**config.mk**
```make
export PLATFORM = asap7
export DESIGN_NAME = prog_loader
export DESIGN_NICKNAME = d
export VERILOG_FILES = /design/src/rtl/prog_loader.sv
export SDC_FILE = /design/constraint.sdc
export NUM_CORES = 1
export LEC_CHECK = 0
export ABC_AREA = 1
export BUFFER_PORTS_ARGS = -buffer_cell BUFx2_ASAP7_75t_R
export CAP_MARGIN = 10
export CORE_MARGIN = 1.5
export CORE_UTILIZATION = 30
export CORNER = TC
export DETAILED_ROUTE_END_ITERATION = 12
export PLACE_DENSITY = 0.55
export SYNTH_ARGS = -nofsm -noshare
export SYNTH_HDL_FRONTEND = slang
export SYNTH_SLANG_ARGS = --single-unit
```
**constraint.sdc**
```tcl
# times in ps, capacitances in fF
create_clock -name clk -period 320 [get_ports clk]
set_input_delay 32 -clock clk [delete_from_list [all_inputs] [get_ports clk]]
set_output_delay 32 -clock clk [all_outputs]
set_load 1 [all_outputs]
```
**src/rtl/prog_loader.sv**
```systemverilog
`default_nettype none
// +----------------------------------------------------------------------------+
// | Module   : prog_loader                                                     |
// | Purpose  : Boot loader. Receives a byte stream made of a 32-bit word count |
// |            followed by little-endian 32-bit words. Each word is written to |
// |            instruction memory at word addresses counting up from 0. The   |
// |            cpu is held in reset until the whole image has been written.   |
// | Revision : 1.0  initial release                                            |
// +----------------------------------------------------------------------------+
module prog_loader #(
    parameter int ADDR_WIDTH = 10
) (
    input  logic                  clk,
    input  logic                  resetn,
    input  logic                  s_valid,
    input  logic [7:0]            s_data,
    output logic                  s_ready,
    input  logic                  load_req,
    output logic                  imem_wr_en,
    output logic [ADDR_WIDTH-1:0] imem_wr_addr,
    output logic [31:0]           imem_wr_data,
    output logic                  cpu_resetn,
    output logic                  done,
    output logic                  error
);

    localparam logic [31:0] MAX_WORDS = 32'd1 << ADDR_WIDTH;

    typedef enum logic [2:0] {
        S_HDR   = 3'd0,
        S_DATA  = 3'd1,
        S_FLUSH = 3'd2,
        S_DONE  = 3'd3,
        S_ERROR = 3'd4
    } state_t;

    state_t                r_state;
    state_t                w_next;
    logic [1:0]            r_byte_cnt;
    logic [31:0]           r_count;
    logic [31:0]           r_word;
    // One extra bit so that an image of exactly MAX_WORDS words can be counted
    logic [ADDR_WIDTH:0]   r_word_idx;

    logic                  w_xfer;
    logic                  w_last_byte;
    logic                  w_last_word;
    logic                  w_restart;
    logic [31:0]           w_hdr;
    logic [31:0]           w_assembled;

    assign s_ready     = (r_state == S_HDR) || (r_state == S_DATA);
    assign w_xfer      = s_valid && s_ready;
    assign w_last_byte = w_xfer && (r_byte_cnt == 2'd3);
    // Bytes arrive LSB first, so shifting in from the top leaves byte 0 at 7:0
    assign w_hdr       = {s_data, r_count[31:8]};
    assign w_assembled = {s_data, r_word[31:8]};
    // r_count is at least 1 whenever DATA is active, so count-1 cannot wrap
    assign w_last_word = (32'(r_word_idx) == (r_count - 32'd1));
    assign w_restart   = load_req && ((r_state == S_DONE) || (r_state == S_ERROR));

    // State register
    always_ff @(posedge clk or negedge resetn) begin
        if (!resetn) begin
            r_state <= S_HDR;
        end else begin
            r_state <= w_next;
        end
    end

    // Next-state decode
    always_comb begin
        w_next = r_state;
        case (r_state)
            S_HDR: begin
                if (w_last_byte) begin
                    if (w_hdr == 32'd0) begin
                        w_next = S_DONE;
                    end else if (w_hdr > MAX_WORDS) begin
                        w_next = S_ERROR;
                    end else begin
                        w_next = S_DATA;
                    end
                end
            end
            S_DATA: begin
                if (w_last_byte && w_last_word) begin
                    w_next = S_FLUSH;
                end
            end
            S_FLUSH: w_next = S_DONE;
            S_DONE:  if (load_req) w_next = S_HDR;
            S_ERROR: if (load_req) w_next = S_HDR;
            default: w_next = S_HDR;
        endcase
    end

    // Byte assembly, word counting, memory write port and registered status
    always_ff @(posedge clk or negedge resetn) begin
        if (!resetn) begin
            r_byte_cnt   <= 2'd0;
            r_count      <= 32'd0;
            r_word       <= 32'd0;
            r_word_idx   <= '0;
            imem_wr_en   <= 1'b0;
            imem_wr_addr <= '0;
            imem_wr_data <= 32'd0;
            cpu_resetn   <= 1'b0;
            done         <= 1'b0;
            error        <= 1'b0;
        end else begin
            imem_wr_en <= 1'b0;

            if (w_xfer) begin
                r_byte_cnt <= r_byte_cnt + 2'd1;
                if (r_state == S_HDR) begin
                    r_count <= w_hdr;
                end else begin
                    r_word <= w_assembled;
                end
            end

            if ((r_state == S_HDR) && w_last_byte) begin
                r_word_idx <= '0;
            end

            if ((r_state == S_DATA) && w_last_byte) begin
                imem_wr_en   <= 1'b1;
                imem_wr_addr <= r_word_idx[ADDR_WIDTH-1:0];
                imem_wr_data <= w_assembled;
                r_word_idx   <= r_word_idx + 1'b1;
            end

            if (w_restart) begin
                r_byte_cnt <= 2'd0;
                r_word_idx <= '0;
            end

            // Status follows the state being entered so it changes on the
            // same edge as the transition itself
            cpu_resetn <= (w_next == S_DONE);
            done       <= (w_next == S_DONE);
            error      <= (w_next == S_ERROR);
        end
    end

endmodule
`default_nettype wire

```
* After elaboration in Yosys (flattened, before gate mapping)
Index checks and enable logic that the tools add are counted.
** Word-level totals
- Output and inout port bits :: 47
- Input bits :: 12
- Logic and storage cells :: 50
- Bits in registers :: 125
** Cells by class
- Add/subtract/negate cells :: 3
- Bitwise operators :: 1
- Muxes and demuxes :: 12
- Eq/ne operators :: 8
- $lt $le $gt $ge :: 1
- Reduce and logical (&&, ||, !) cells :: 15
** Operators by type and width (number)
- 2-to-1 mux 11 bit :: 3
- == test 11 x 32 -> 1 bit :: 1
- greater-than comparator 32 x 11 -> 1 bit (second input constant) :: 1
- zero test 32 bit :: 1
- subtractor 32 x 1 -> 32 bit (second input constant) :: 1
- 2-to-1 mux 3 bit :: 5
- case mux 3 bit (4 select lines) :: 1
- adder 11 x 1 -> 11 bit (second input constant) :: 1
- == test 3 x 2 -> 1 bit (second input constant) :: 3
- == test 3 bit (second input constant) :: 2
- logical AND 1 bit :: 6
- 2-to-1 mux 2 bit :: 2
- AND reduction 2 bit :: 2
- == test 3 x 1 -> 1 bit (second input constant) :: 1
- zero test 3 bit :: 1
- nonzero test 3 bit :: 1
- adder 2 x 1 -> 2 bit (second input constant) :: 1
- == test 2 bit (second input constant) :: 1
- logical OR 1 bit :: 2
- nonzero test 2 bit :: 1
- OR reduction 2 bit :: 1
- 2-to-1 mux 1 bit :: 1
- NOT 1 bit :: 1

* Logic depth before layout (Yosys ltp)
Gate-level depths: netlist of the first run.
- Depth in word-level cells :: 8
- Depth in mapped cells :: 14
- Depth with buffers taken out :: 13

* Worst setup path before layout of the first run
OpenSTA, ideal clock, no wires.
- Kind :: register -> register
- From :: register r_count[1]
- To :: register r_state[1]
- Cell stages (with the launch flop) :: 13
- Path buffers :: 0
- Arrival :: 321.5 ps
- Clock period less this slack :: 344.2 ps
- Path slack :: -24.2 ps
- Cells stage by stage :: DFFASRHQNx1 > NAND2x2 > NOR2x2 > NAND2x2 > NOR2x2 > NAND2x2 > INVx2 > NAND3x1 > XOR2x1 > INVx2 > NOR2x1 > NAND2x1 > OAI21x1
** Between the ends
- Cells in the longest elaborated chain, start to end :: 5
** RTL lines
- start, declared :: RTL line 40 : logic [31:0] r_count;
- start signal, assigned :: RTL line 117 : r_count <= w_hdr;
- subtractor 32 x 1 -> 32 bit :: RTL line 59 : assign w_last_word = (32'(r_word_idx) == (r_count - 32'd1));
- == test 11 x 32 -> 1 bit :: RTL line 59
- logical AND 1 bit :: RTL line 87 : if (w_last_byte && w_last_word) begin
- 2-to-1 mux 3 bit :: RTL line 87
- case mux 3 bit (4 select lines) :: RTL line 74 : case (r_state)
- via w_next[1] :: RTL line 38 : state_t w_next;
- end signal, assigned :: RTL line 67 : r_state <= w_next;
- end, declared :: RTL line 37 : state_t r_state;
The timed path passes the listed nets, and every way through them passes these cells.
A chain may end at the register's enable or synchronous reset.

* Final worst setup path of the first run
- From :: register r_count[0]
- To :: register r_state[1]
Same word-level chain as after synthesis.

==> metrics.md, run 1 <==
| Metric | Value |
|---|---|
| Status | complete, but fails checks |
| Largest stage delay on the critical path | slightly below 70 ps |
| Final worst slack | -0.9228 ps |
| Die Span X | 20.85 microns |
| Die Y | approximately 21 microns |
| Yosys cell types | 31 |
| GR peak layer | M2 |
| Initial Util | 30.55% |
| Max VDD drop | 3.828 mV |
| Routed vias | 6544 |
| Port bufs | 58 |
| Syn_area_per_cell | about 0.13 sq um |
| Grt M3 use | 11.01% |
| Synth top area share | 46.02% |
| Total CTS buffers | 17 |
| Max Clock Freq | 3.116 GHz |
| Clock buffer depth | 2 |
| Hold endpoint | imem_wr_data[31] |
| Min Tclk post-route | between 300 and 400 ps |
| Post-synthesis sequential area ratio | ~46% |
| Dpl hpwl | about 1500 microns |
| Largest cells by area after synthesis | DFFASRHQNx1 46%, NOR2x1 8.5%, NAND2x1 7.7% |
| Largest net degree at the start of global routing | 117 |
| Hold path start | s_data[7] |
| Ys async rst share | 100.0% |
| M2 Track Usage GR | 13.50% |
| Post-Synthesis Cells | 713 |
| Routed M3 length | about 950 microns |
| Yosys reg bits | 116 |
| Static leakage | 90.73 nW |
| Die area | 434.5 sq um |
| CP top delay family | simple AND/OR/NAND/NOR gates |
| Setup violations, final | 2 |
| Core Rows | 65 |
| Clock sink count | around 120 |
| Total GRT Usage | under 10% |
| Worst Reg-to-Reg Cells | 13 |
| R2r endpoint | r_state[1] |
| CTS tree | done |
| Worst-Margin Slew | ~240 ps |
| Top-count cell post-synth | INVx1 |
| Total wire length | 1979 microns |
| Top cells by count, synth | 128 x INVx1, 116 x DFFASRHQNx1, 93 x NOR2x1 |
| H-tree levels | 4 |
| Via-to-Cell Ratio | 5.928 |
| Crit path DAT | 383 ps |
| # IOs | 59 |
| Slew Limit Fails | 0 |
| RSZ-0062 raised after global routing | true |
| Layout area overhead | 25.10% |
| Clk_skew | 5.038 ps |
| Crit path cell chain | NAND2x2 -> BUFx3 -> NOR2x1 -> NAND3x1 -> NOR2x1 -> BUFx3 -> AOI21x1 -> NAND2x1 -> NOR2x1 -> NAND2x1 -> NOR2x1 -> NAND2x1 -> OAI21x1 |
| Post-synthesis cell area | 95.54 sq um |
| First-pass DRT Iterations | 3 |
| Ys flop type | DFFASRHQNx1 |
| Core area | between 300 and 400 sq um |
| Worst slew margin | a little over a quarter |
| Final hold vios | 0 |
| Worst setup SP type | register |
| Synth area leader | DFFASRHQNx1 |
| Diode count | 0 |
| R2r setup slk | -0.9 ps |
| Initial DRC count | 127 |
| M4 wire length | 102 microns |
| Most frequent CP cell | NOR2x1 |
| Clock root cell | BUFx4 |
| Gpl congestion | about 0.54 |
| Violated checks | setup timing |
| WS Path Type | register to register |
| Launching point of the worst reg2reg path | r_count[0] |
| CTS clock-pin slew for the worst setup and hold paths | 14 ps |
| DR WL/cell | 1.793 microns |
| Post-route DRC violation count | 0 |
| PwrDens | 13930 nW/um^2 |
| Number of synthesis warnings | 1 |
| Gr ovfl total | 0 |
| Vias in the first global route | about 6000 |
| Layout net count | just under 1000 |
| Crit path buf inv count | 2 |
| HP Class | input port to register |
| Setup TNS Final | -1.510 ps |
| Req. time, crit path | 382 ps |
| Placed Area | between 100 and 150 sq um |
| Antenna viol nets, final | 0 |
| Max Cap Violations | 0 |
| Worst Hold Depth | 4 |
| Worst-path maximum fanout | 3 |
| Post-route cell area | 119.5 sq um |
| Crit. End Element | register |
| Tcrit/Tclk final | 100.3% |
| Stages on the worst setup path | 13 |
| M4 usage | around 1.3% |
| Placed cells | 1046 |
| First-pass GRT wire length | roughly 3100 microns |
| Crit-path slowest cell | DFFASRHQNx1 |
| Skew-Pair Late Insertion Delay | 84 ps |
| Finished Layout Cells | 1104 |
| Share of layout cells above drive strength 1 | 26.18% |
| WL M2 | 876 microns |
timing repair:
item / 4_1_cts / 5_1_grt
gates cloned: 0 / 0
gates resized for setup: 1 / 4
setup endpoints to repair: 2 / 3
setup buffers: 2 / 3
endpoints found under the hold margin: 93 / 9
hold buffers: 20 / 2
pin swaps: 7 / 7
how the worst max path moves through the flow:
stage               startpoint    endpoint  slack (ps)
floorplan           r_count[1]  r_state[1]         -23
global route        r_count[1]  r_state[1]         -15
CTS                 r_count[1]  r_state[0]          -3
global placement    r_count[0]  r_state[1]          -2
finish              r_count[0]  r_state[1]        -0.9
detailed placement  r_count[0]  r_state[1]          -2
sequential cells by signal (all words and copies together), names as in the netlist:
register      count
done              1
error             1
imem_wr_addr     10
imem_wr_data     32
imem_wr_en        1
r_byte_cnt        2
r_count          32
r_state           2
r_word           24
r_word_idx       11
layout make-up:
class	instances	area (sq um)
Fill cell	1581	193.2
Sequential cell	116	43.97
Multi-Input combinational cell	434	43.58
Timing Repair Buffer	146	12.09
Inverter	131	5.803
Tie cell	116	5.074
Clock buffer	23	4.461
Tap cell	130	3.791
Clock inverter	8	0.7582
report_power, final:
part	switching, mW	leakage (nW)	internal, mW
Sequential	0.0567	18.1	0.391
Clock	0.195	7.55	0.299
Combinational	0.402	65.0	0.320
worst register-to-register path: cells and delay by family (launching register included):
kind	cells	stage delay, ps
flip-flops	1	69
buffers and inverters	2	49
AND/OR/NAND/NOR	9	154
AO/OA/AOI/OAI	2	29
metrics by stage:
stage | total power [mW] | hold WS, ps | utilization, % | setup slack (ps)
CTS | 1.669 | 0.4825 | 38.03 | -3.022
global route | 1.727 | 2.972 | 38.22 | -15.41
finish | 1.665 | 5.626 | 38.22 | -0.9228
global placement | 1.165 | 58.43 | 35.82 | -1.685
detailed placement | 1.168 | 58.79 | 35.82 | -2.437
floorplan | 0.9993 | 10.84 | - | -23.20
cell families (layout without fill, tap and decap cells):
group / after synthesis / count (layout) / synth area share (%)
flops: 116 / 116 / 46.02
compound gates: 141 / 141 / 14.51
buf+inv: 162 / 308 / 8.500
simple gates: 267 / 267 / 26.49
xor+xnor: 26 / 26 / 4.425
other cells: 1 / 116 / 0.04578
cell usage in the layout (no fill, tap or decap):
| master | n |
|---|---|
| BUFx10 | 22 |
| XOR2x1 | 4 |
| OR3x1 | 3 |
| AO21x1 | 80 |
| AND5x1 | 1 |
| NAND3x2 | 1 |
| XNOR2x2 | 7 |
| NAND2x1 | 82 |
| NOR2x1 | 92 |
| BUFx4 | 1 |
| AND2x2 | 13 |
| INVx6 | 2 |
| OAI22x1 | 2 |
| XOR2x2 | 15 |
| INVx1 | 126 |
| BUFx2 | 80 |
| OR4x1 | 1 |
| NAND2x2 | 9 |
| AOI21x1 | 10 |
| AND4x1 | 7 |
| INVx4 | 6 |
| BUFx3 | 60 |
| AND3x1 | 39 |
| BUFx6f | 6 |
| NOR2x2 | 4 |
| OR2x2 | 1 |
| DFFASRHQNx1 | 116 |
| OAI21x1 | 19 |
| AO22x1 | 2 |
| INVx2 | 5 |
| OA21x2 | 23 |
| AO32x1 | 5 |
| NAND3x1 | 9 |
| TIEHIx1 | 116 |
| NOR3x1 | 5 |
routing by layer:
layer,part of all wire (%),vias to the layer above
M1,-,2596
M2,44,3684
M3,48,220
M4,5.2,44
M5,2.4,0
M6,0,0
M7,0,-
No activity file was read; power rests on OpenSTA's default activity.
==> run 2, diff against run 1 <==
--- a/config.mk
+++ b/config.mk
@@ -9,10 +9,11 @@
 export BUFFER_PORTS_ARGS = -buffer_cell BUFx2_ASAP7_75t_R
 export CAP_MARGIN = 10
 export CORE_MARGIN = 1.5
-export CORE_UTILIZATION = 30
+export CORE_UTILIZATION = 40
 export CORNER = TC
 export DETAILED_ROUTE_END_ITERATION = 12
-export PLACE_DENSITY = 0.55
+export PLACE_DENSITY = 0.67
+export SKIP_LAST_GASP = 1
 export SYNTH_ARGS = -nofsm -noshare
 export SYNTH_HDL_FRONTEND = slang
 export SYNTH_SLANG_ARGS = --single-unit
==> metrics.md, run 2 (synthesized netlist as in run 1, its figures left out) <==
| Metric | Value |
|---|---|
| Core Rows | 56 |
| Skew-Pair Late Insertion Delay | 91 ps |
| Tcrit/Tclk final | 103.8% |
| Share of layout cells above drive strength 1 | 27.06% |
| DR WL/cell | 1.744 microns |
| First-pass DRT Iterations | 3 |
| Die area | 340.6 sq um |
| Worst setup SP type | register |
| Port bufs | 58 |
| PwrDens | 13760 nW/um^2 |
| Static leakage | ~90 nW |
| FF+latch area | between 40 and 50 sq um |
| Status | complete, but fails checks |
| Biggest regs | imem_wr_data: 32 flops, r_count: 32 flops, r_word: 24 flops |
| Most frequent CP cell | NOR2x1 |
| Largest net degree at the start of global routing | 40 |
| Clock buffer depth | 2 |
| Routed vias | around 6700 |
| WS Path Type | register to register |
| Gpl congestion | 0.5622 |
| Die Span X | 18.45 microns |
| Diode count | 0 |
| Largest stage delay on the critical path | 70 ps |
| Final worst slack | -12.08 ps |
| Total CTS buffers | 17 |
| CTS clock-pin slew for the worst setup and hold paths | 17 ps |
| Final hold vios | 0 |
| Vias in the first global route | 5991 |
| Max VDD drop | 4.568 mV |
| Die Y | 18.45 microns |
| Post-route DRC violation count | 0 |
| Crit path DAT | 410 ps |
| Multi-input gate area | 43.83 sq um |
| Clock sink count | roughly 120 |
| Layout area overhead | 25.62% |
| Slew Limit Fails | 0 |
| # IOs | 59 |
| Most common library cell in the layout ignoring fill and taps | INVx1 |
| Total wire length | 1910 microns |
| Placed Area | 111.8 sq um |
| Worst-Margin Slew | approximately 190 ps |
| Crit path cell chain | NAND2x2 -> NOR2x1 -> NAND2x2 -> NOR2x2 -> BUFx6f -> NAND3x2 -> XOR2x1 -> NOR2x1 -> NAND2x1 -> NOR2x1 -> NAND2x1 -> OAI21x1 |
| Via-to-Cell Ratio | 6.117 |
| Req. time, crit path | 398 ps |
| Initial DRC count | 127 |
| Worst slew margin | 39.93% |
| Commonest non-fill, non-tap cells in the layout | 127 x INVx1, 116 x DFFASRHQNx1, 116 x TIEHIx1 |
| Worst-path maximum fanout | 5 |
| Violated checks | setup timing |
| Layout net count | 983 |
| Gr ovfl total | 0 |
| Core area | between 200 and 250 sq um |
| Min Tclk post-route | 332.1 ps |
| First-pass GRT wire length | 3039 microns |
| Setup violations, final | 2 |
| Clk_skew | 14.49 ps |
| Post-route cell area | 120.0 sq um |
| Dpl hpwl | roughly 1400 microns |
| RSZ-0062 raised after global routing | true |
| Total GRT Usage | 6.863% |
| Antenna viol nets, final | 0 |
| CTS tree | done |
| H-tree levels | 4 |
| Core Util, Final | between 50% and 60% |
| Max Cap Violations | 0 |
| Crit-path slowest cell | DFFASRHQNx1 |
| Initial Util | 41.06% |
| Clock root cell | BUFx4 |
| Fillers | 1235 |
| Crit. End Element | register |
| Max Clock Freq | 3.011 GHz |
| HP Class | input port to asynchronous set/reset pin |
## run 2: layout make-up
type / count / share of cell area [%]
Sequential cell: 116 / 36.64
Multi-Input combinational cell: 434 / 36.52
Timing Repair Buffer: 155 / 10.73
Inverter: 131 / 4.823
Tie cell: 116 / 4.227
Clock buffer: 18 / 2.976
Tap cell: 112 / 2.721
Clock inverter: 13 / 1.373
## run 2: path summary, 6_finish.rpt
path / start / endpoint / slack, ps / cells past startpoint
worst max-delay path: r_count[9] / r_state[1] / -12 / 12
worst min-delay path: resetn / r_count[23] / 4 / 5
worst max register to register: r_count[9] / r_state[1] / -12 / 12
worst min register to register: imem_wr_addr[0] / imem_wr_addr[0] / 57 / 1
max in group asynchronous: resetn / r_word[18] / 221 / 5
min in group clk: s_data[3] / r_word[27] / 8 / 5
## run 2: power breakdown
part | internal [mW] | leakage [nW] | switching [mW]
sequential | 0.391 | 18.1 | 0.0582
combinational | 0.331 | 66.1 | 0.409
clock | 0.254 | 6.81 | 0.209
total | 0.975 | 91.1 | 0.677
## run 2: per-layer routing
metal | vias to the layer above | global-route usage [%] | wire length [microns]
M5 | 0 | 1.780 | 44
M7 | - | 0 | 0
M6 | 0 | 0 | 0
M4 | 47 | 1.853 | 138
M3 | 298 | 13.21 | 918
M2 | 3742 | 16.79 | 808
M1 | 2611 | - | -
## run 2: timing repair
action | in CTS | in global routing
cloned | 0 | 0
hold buffers | 23 | 3
resized for setup | 8 | 1
endpoints found under the hold margin | 63 | 3
setup buffers | 3 | 3
pin swaps | 7 | 10
endpoints found under the setup margin | 2 | 2
## run 2: per-stage QoR
stage	setup TNS, ps	power, mW	cells	hold slack [ps]	setup WS (ps)
after global routing	-40.28	1.712	1095	4.334	-22.00
final	-20.47	1.652	1095	4.081	-12.08
after CTS	-7.645	1.649	1089	0.1801	-4.738
after floorplan	-38.46	0.9993	828	10.84	-23.20
after detailed placement	-28.02	1.161	1032	52.95	-17.41
after global placement	-17.91	1.159	1032	54.48	-12.46
## run 2: worst max-delay path, delay by kind of cell, from the launching register on
family | cells | cell delay (ps)
simple gates | 9 | 183
flops | 1 | 70
xor+xnor | 1 | 27
buf+inv | 1 | 25
compound gates | 1 | 11
==> run 3, diff against run 2 <==
--- a/config.mk
+++ b/config.mk
@@ -12,7 +12,7 @@
 export CORE_UTILIZATION = 40
 export CORNER = TC
 export DETAILED_ROUTE_END_ITERATION = 12
-export PLACE_DENSITY = 0.67
+export PLACE_DENSITY = 0.65
 export SKIP_LAST_GASP = 1
 export SYNTH_ARGS = -nofsm -noshare
 export SYNTH_HDL_FRONTEND = slang
==> constraint.sdc (replaced) <==
# times in ps, capacitances in fF
create_clock -name clk -period 334 [get_ports clk]
set_input_delay 33.4 -clock clk [delete_from_list [all_inputs] [get_ports clk]]
set_output_delay 33.4 -clock clk [all_outputs]
set_load 1 [all_outputs]
==> metrics.md, run 3 (synthesized netlist as in run 1, its figures left out) <==
| Metric | Value |
|---|---|
| Vias in the first global route | 6059 |
| Final hold vios | 0 |
| Comb pwr share | 42.7% |
| Layout area overhead | 23.48% |
| Clock root cell | BUFx4 |
| Largest net degree at the start of global routing | 41 |
| Worst slew margin | 46.56% |
| WL M2 | 789 microns |
| Slew Limit Fails | 0 |
| Via-to-Cell Ratio | 6.139 |
| Routed M3 length | approximately 910 microns |
| CTS clock-pin slew for the worst setup and hold paths | 16 ps |
| Die area | roughly 340 sq um |
| Static leakage | between 80 and 90 nW |
| Req. time, crit path | 396 ps |
| Seq pwr share | 28.0% |
| Die Span X | approximately 18 microns |
| Initial DRC count | 172 |
| WS Path Type | register to register |
| Initial Util | 41.06% |
| Diode count | 0 |
| Share of layout cells above drive strength 1 | 25.26% |
| PwrDens | 13190 nW/um^2 |
| Placed cells | 1009 |
| Net Sw Frac | between 40% and 50% |
| # IOs | 59 |
| Setup TNS Final | 0 ps |
| Post-placement worst setup slack | 6.306 ps |
| Core area | ~230 sq um |
| Status | finished, final reports clean |
| CTS tree | done |
| Gr ovfl total | 0 |
| Dpl hpwl | 1411 microns |
| Layout net count | between 900 and 1000 |
| Setup violations, final | 0 |
| Port bufs | 58 |
| Post-route DRC violation count | 0 |
| Max Clock Freq | slightly above 3 GHz |
| RSZ-0062 raised after global routing | true |
| Max VDD drop | 4.447 mV |
| DR WL/cell | 1.749 microns |
| Die Y | 18.45 microns |
| Tcrit/Tclk final | just under 100% |
| H-tree levels | 4 |
| Total power draw | roughly 1.6 mW |
| First-pass DRT Iterations | 2 |
| Routed vias | 6569 |
| Clock power frac | 29.2% |
| Core Util, Final | 50.70% |
| Placed Area | 109.8 sq um |
| Skew-Pair Late Insertion Delay | between 80 and 90 ps |
| Switching power | 0.6379 mW |
| Fin Hold WS | 5.125 ps |
| Most common library cell in the layout ignoring fill and taps | INVx1 |
| Internal | slightly above 0.9 mW |
| Biggest regs | imem_wr_data: 32 flops, r_count: 32 flops, r_word: 24 flops |
| Worst-Margin Slew | 171.0 ps |
| Clock buffer depth | 2 |
| Min Tclk post-route | 329.9 ps |
| Max Cap Violations | 0 |
| First-pass GRT wire length | 3023 microns |
| Crit. End Element | register |
| Final worst slack | 4.138 ps |
| Total CTS buffers | 17 |
| Commonest non-fill, non-tap cells in the layout | 127 x INVx1, 116 x DFFASRHQNx1, 116 x TIEHIx1 |
| Antenna viol nets, final | 0 |
| Worst-path maximum fanout | 4 |
| Gpl congestion | 0.5596 |
| HP Class | input port to register |
| Core Rows | 56 |
| M4 wire length | 131 microns |
| Post-route cell area | ~120 sq um |
| Total wire length | 1871 microns |
| Worst setup SP type | register |
| Total GRT Usage | 6.802% |
| Clk_skew | 5.043 ps |
| Crit path DAT | 392 ps |
| Finished Layout Cells | 1070 |
| Clock sink count | 116 |
run 3: power groups by stage:
stage	sequential, mW	clock, mW	combinational (mW)
finish	0.436	0.455	0.665
global route	0.441	0.475	0.700
CTS	0.433	0.459	0.653
detailed placement	0.439	0	0.646
global placement	0.438	0	0.645
floorplan	0.447	0	0.510
run 3: layer usage:
layer / global-route usage (%) / part of all wire, %
M3: 13.34 / 49
M7: 0 / 0
M4: 1.660 / 7.0
M5: 1.721 / 2.1
M2: 16.54 / 42
M6: 0 / 0
run 3: area by class of cell:
cell class,instances,area (sq um)
Inverter,131,5.788
Fill cell,1235,114.7
Timing Repair Buffer,129,10.57
Clock buffer,20,3.849
Multi-Input combinational cell,434,43.89
Sequential cell,116,43.97
Tap cell,112,3.266
Tie cell,116,5.074
Clock inverter,12,1.575
run 3: worst max-delay path: stages, from the launching register on:
cell and delay [ps]:
DFFASRHQNx1 71, NAND2x2 32, BUFx6f 25, NOR2x1 12, NAND3x1 23, NOR2x1 27, XOR2x2 39, NAND2x1 10
NOR2x1 18, NAND2x1 13, NOR2x1 12, NAND2x1 11, OAI21x1 12
run 3: worst paths after layout:
path	slack (ps)	to	startpoint	depth (start not counted)
min reg2reg	59	imem_wr_addr[0]	imem_wr_addr[0]	1
min in group asynchronous	17	r_word[25]	resetn	5
max reg2reg	4	r_state[1]	r_count[9]	12
min	5	imem_wr_data[28]	s_data[4]	4
max in group asynchronous	239	imem_wr_addr[8]	resetn	5
max	4	r_state[1]	r_count[9]	12
run 3: repair_timing:
item / 4_1_cts / 5_1_grt
setup buffers: 0 / 5
endpoints found under the setup margin: 0 / 2
endpoints found under the hold margin: 62 / 4
hold buffers: 21 / 3
gates resized for setup: 0 / 8
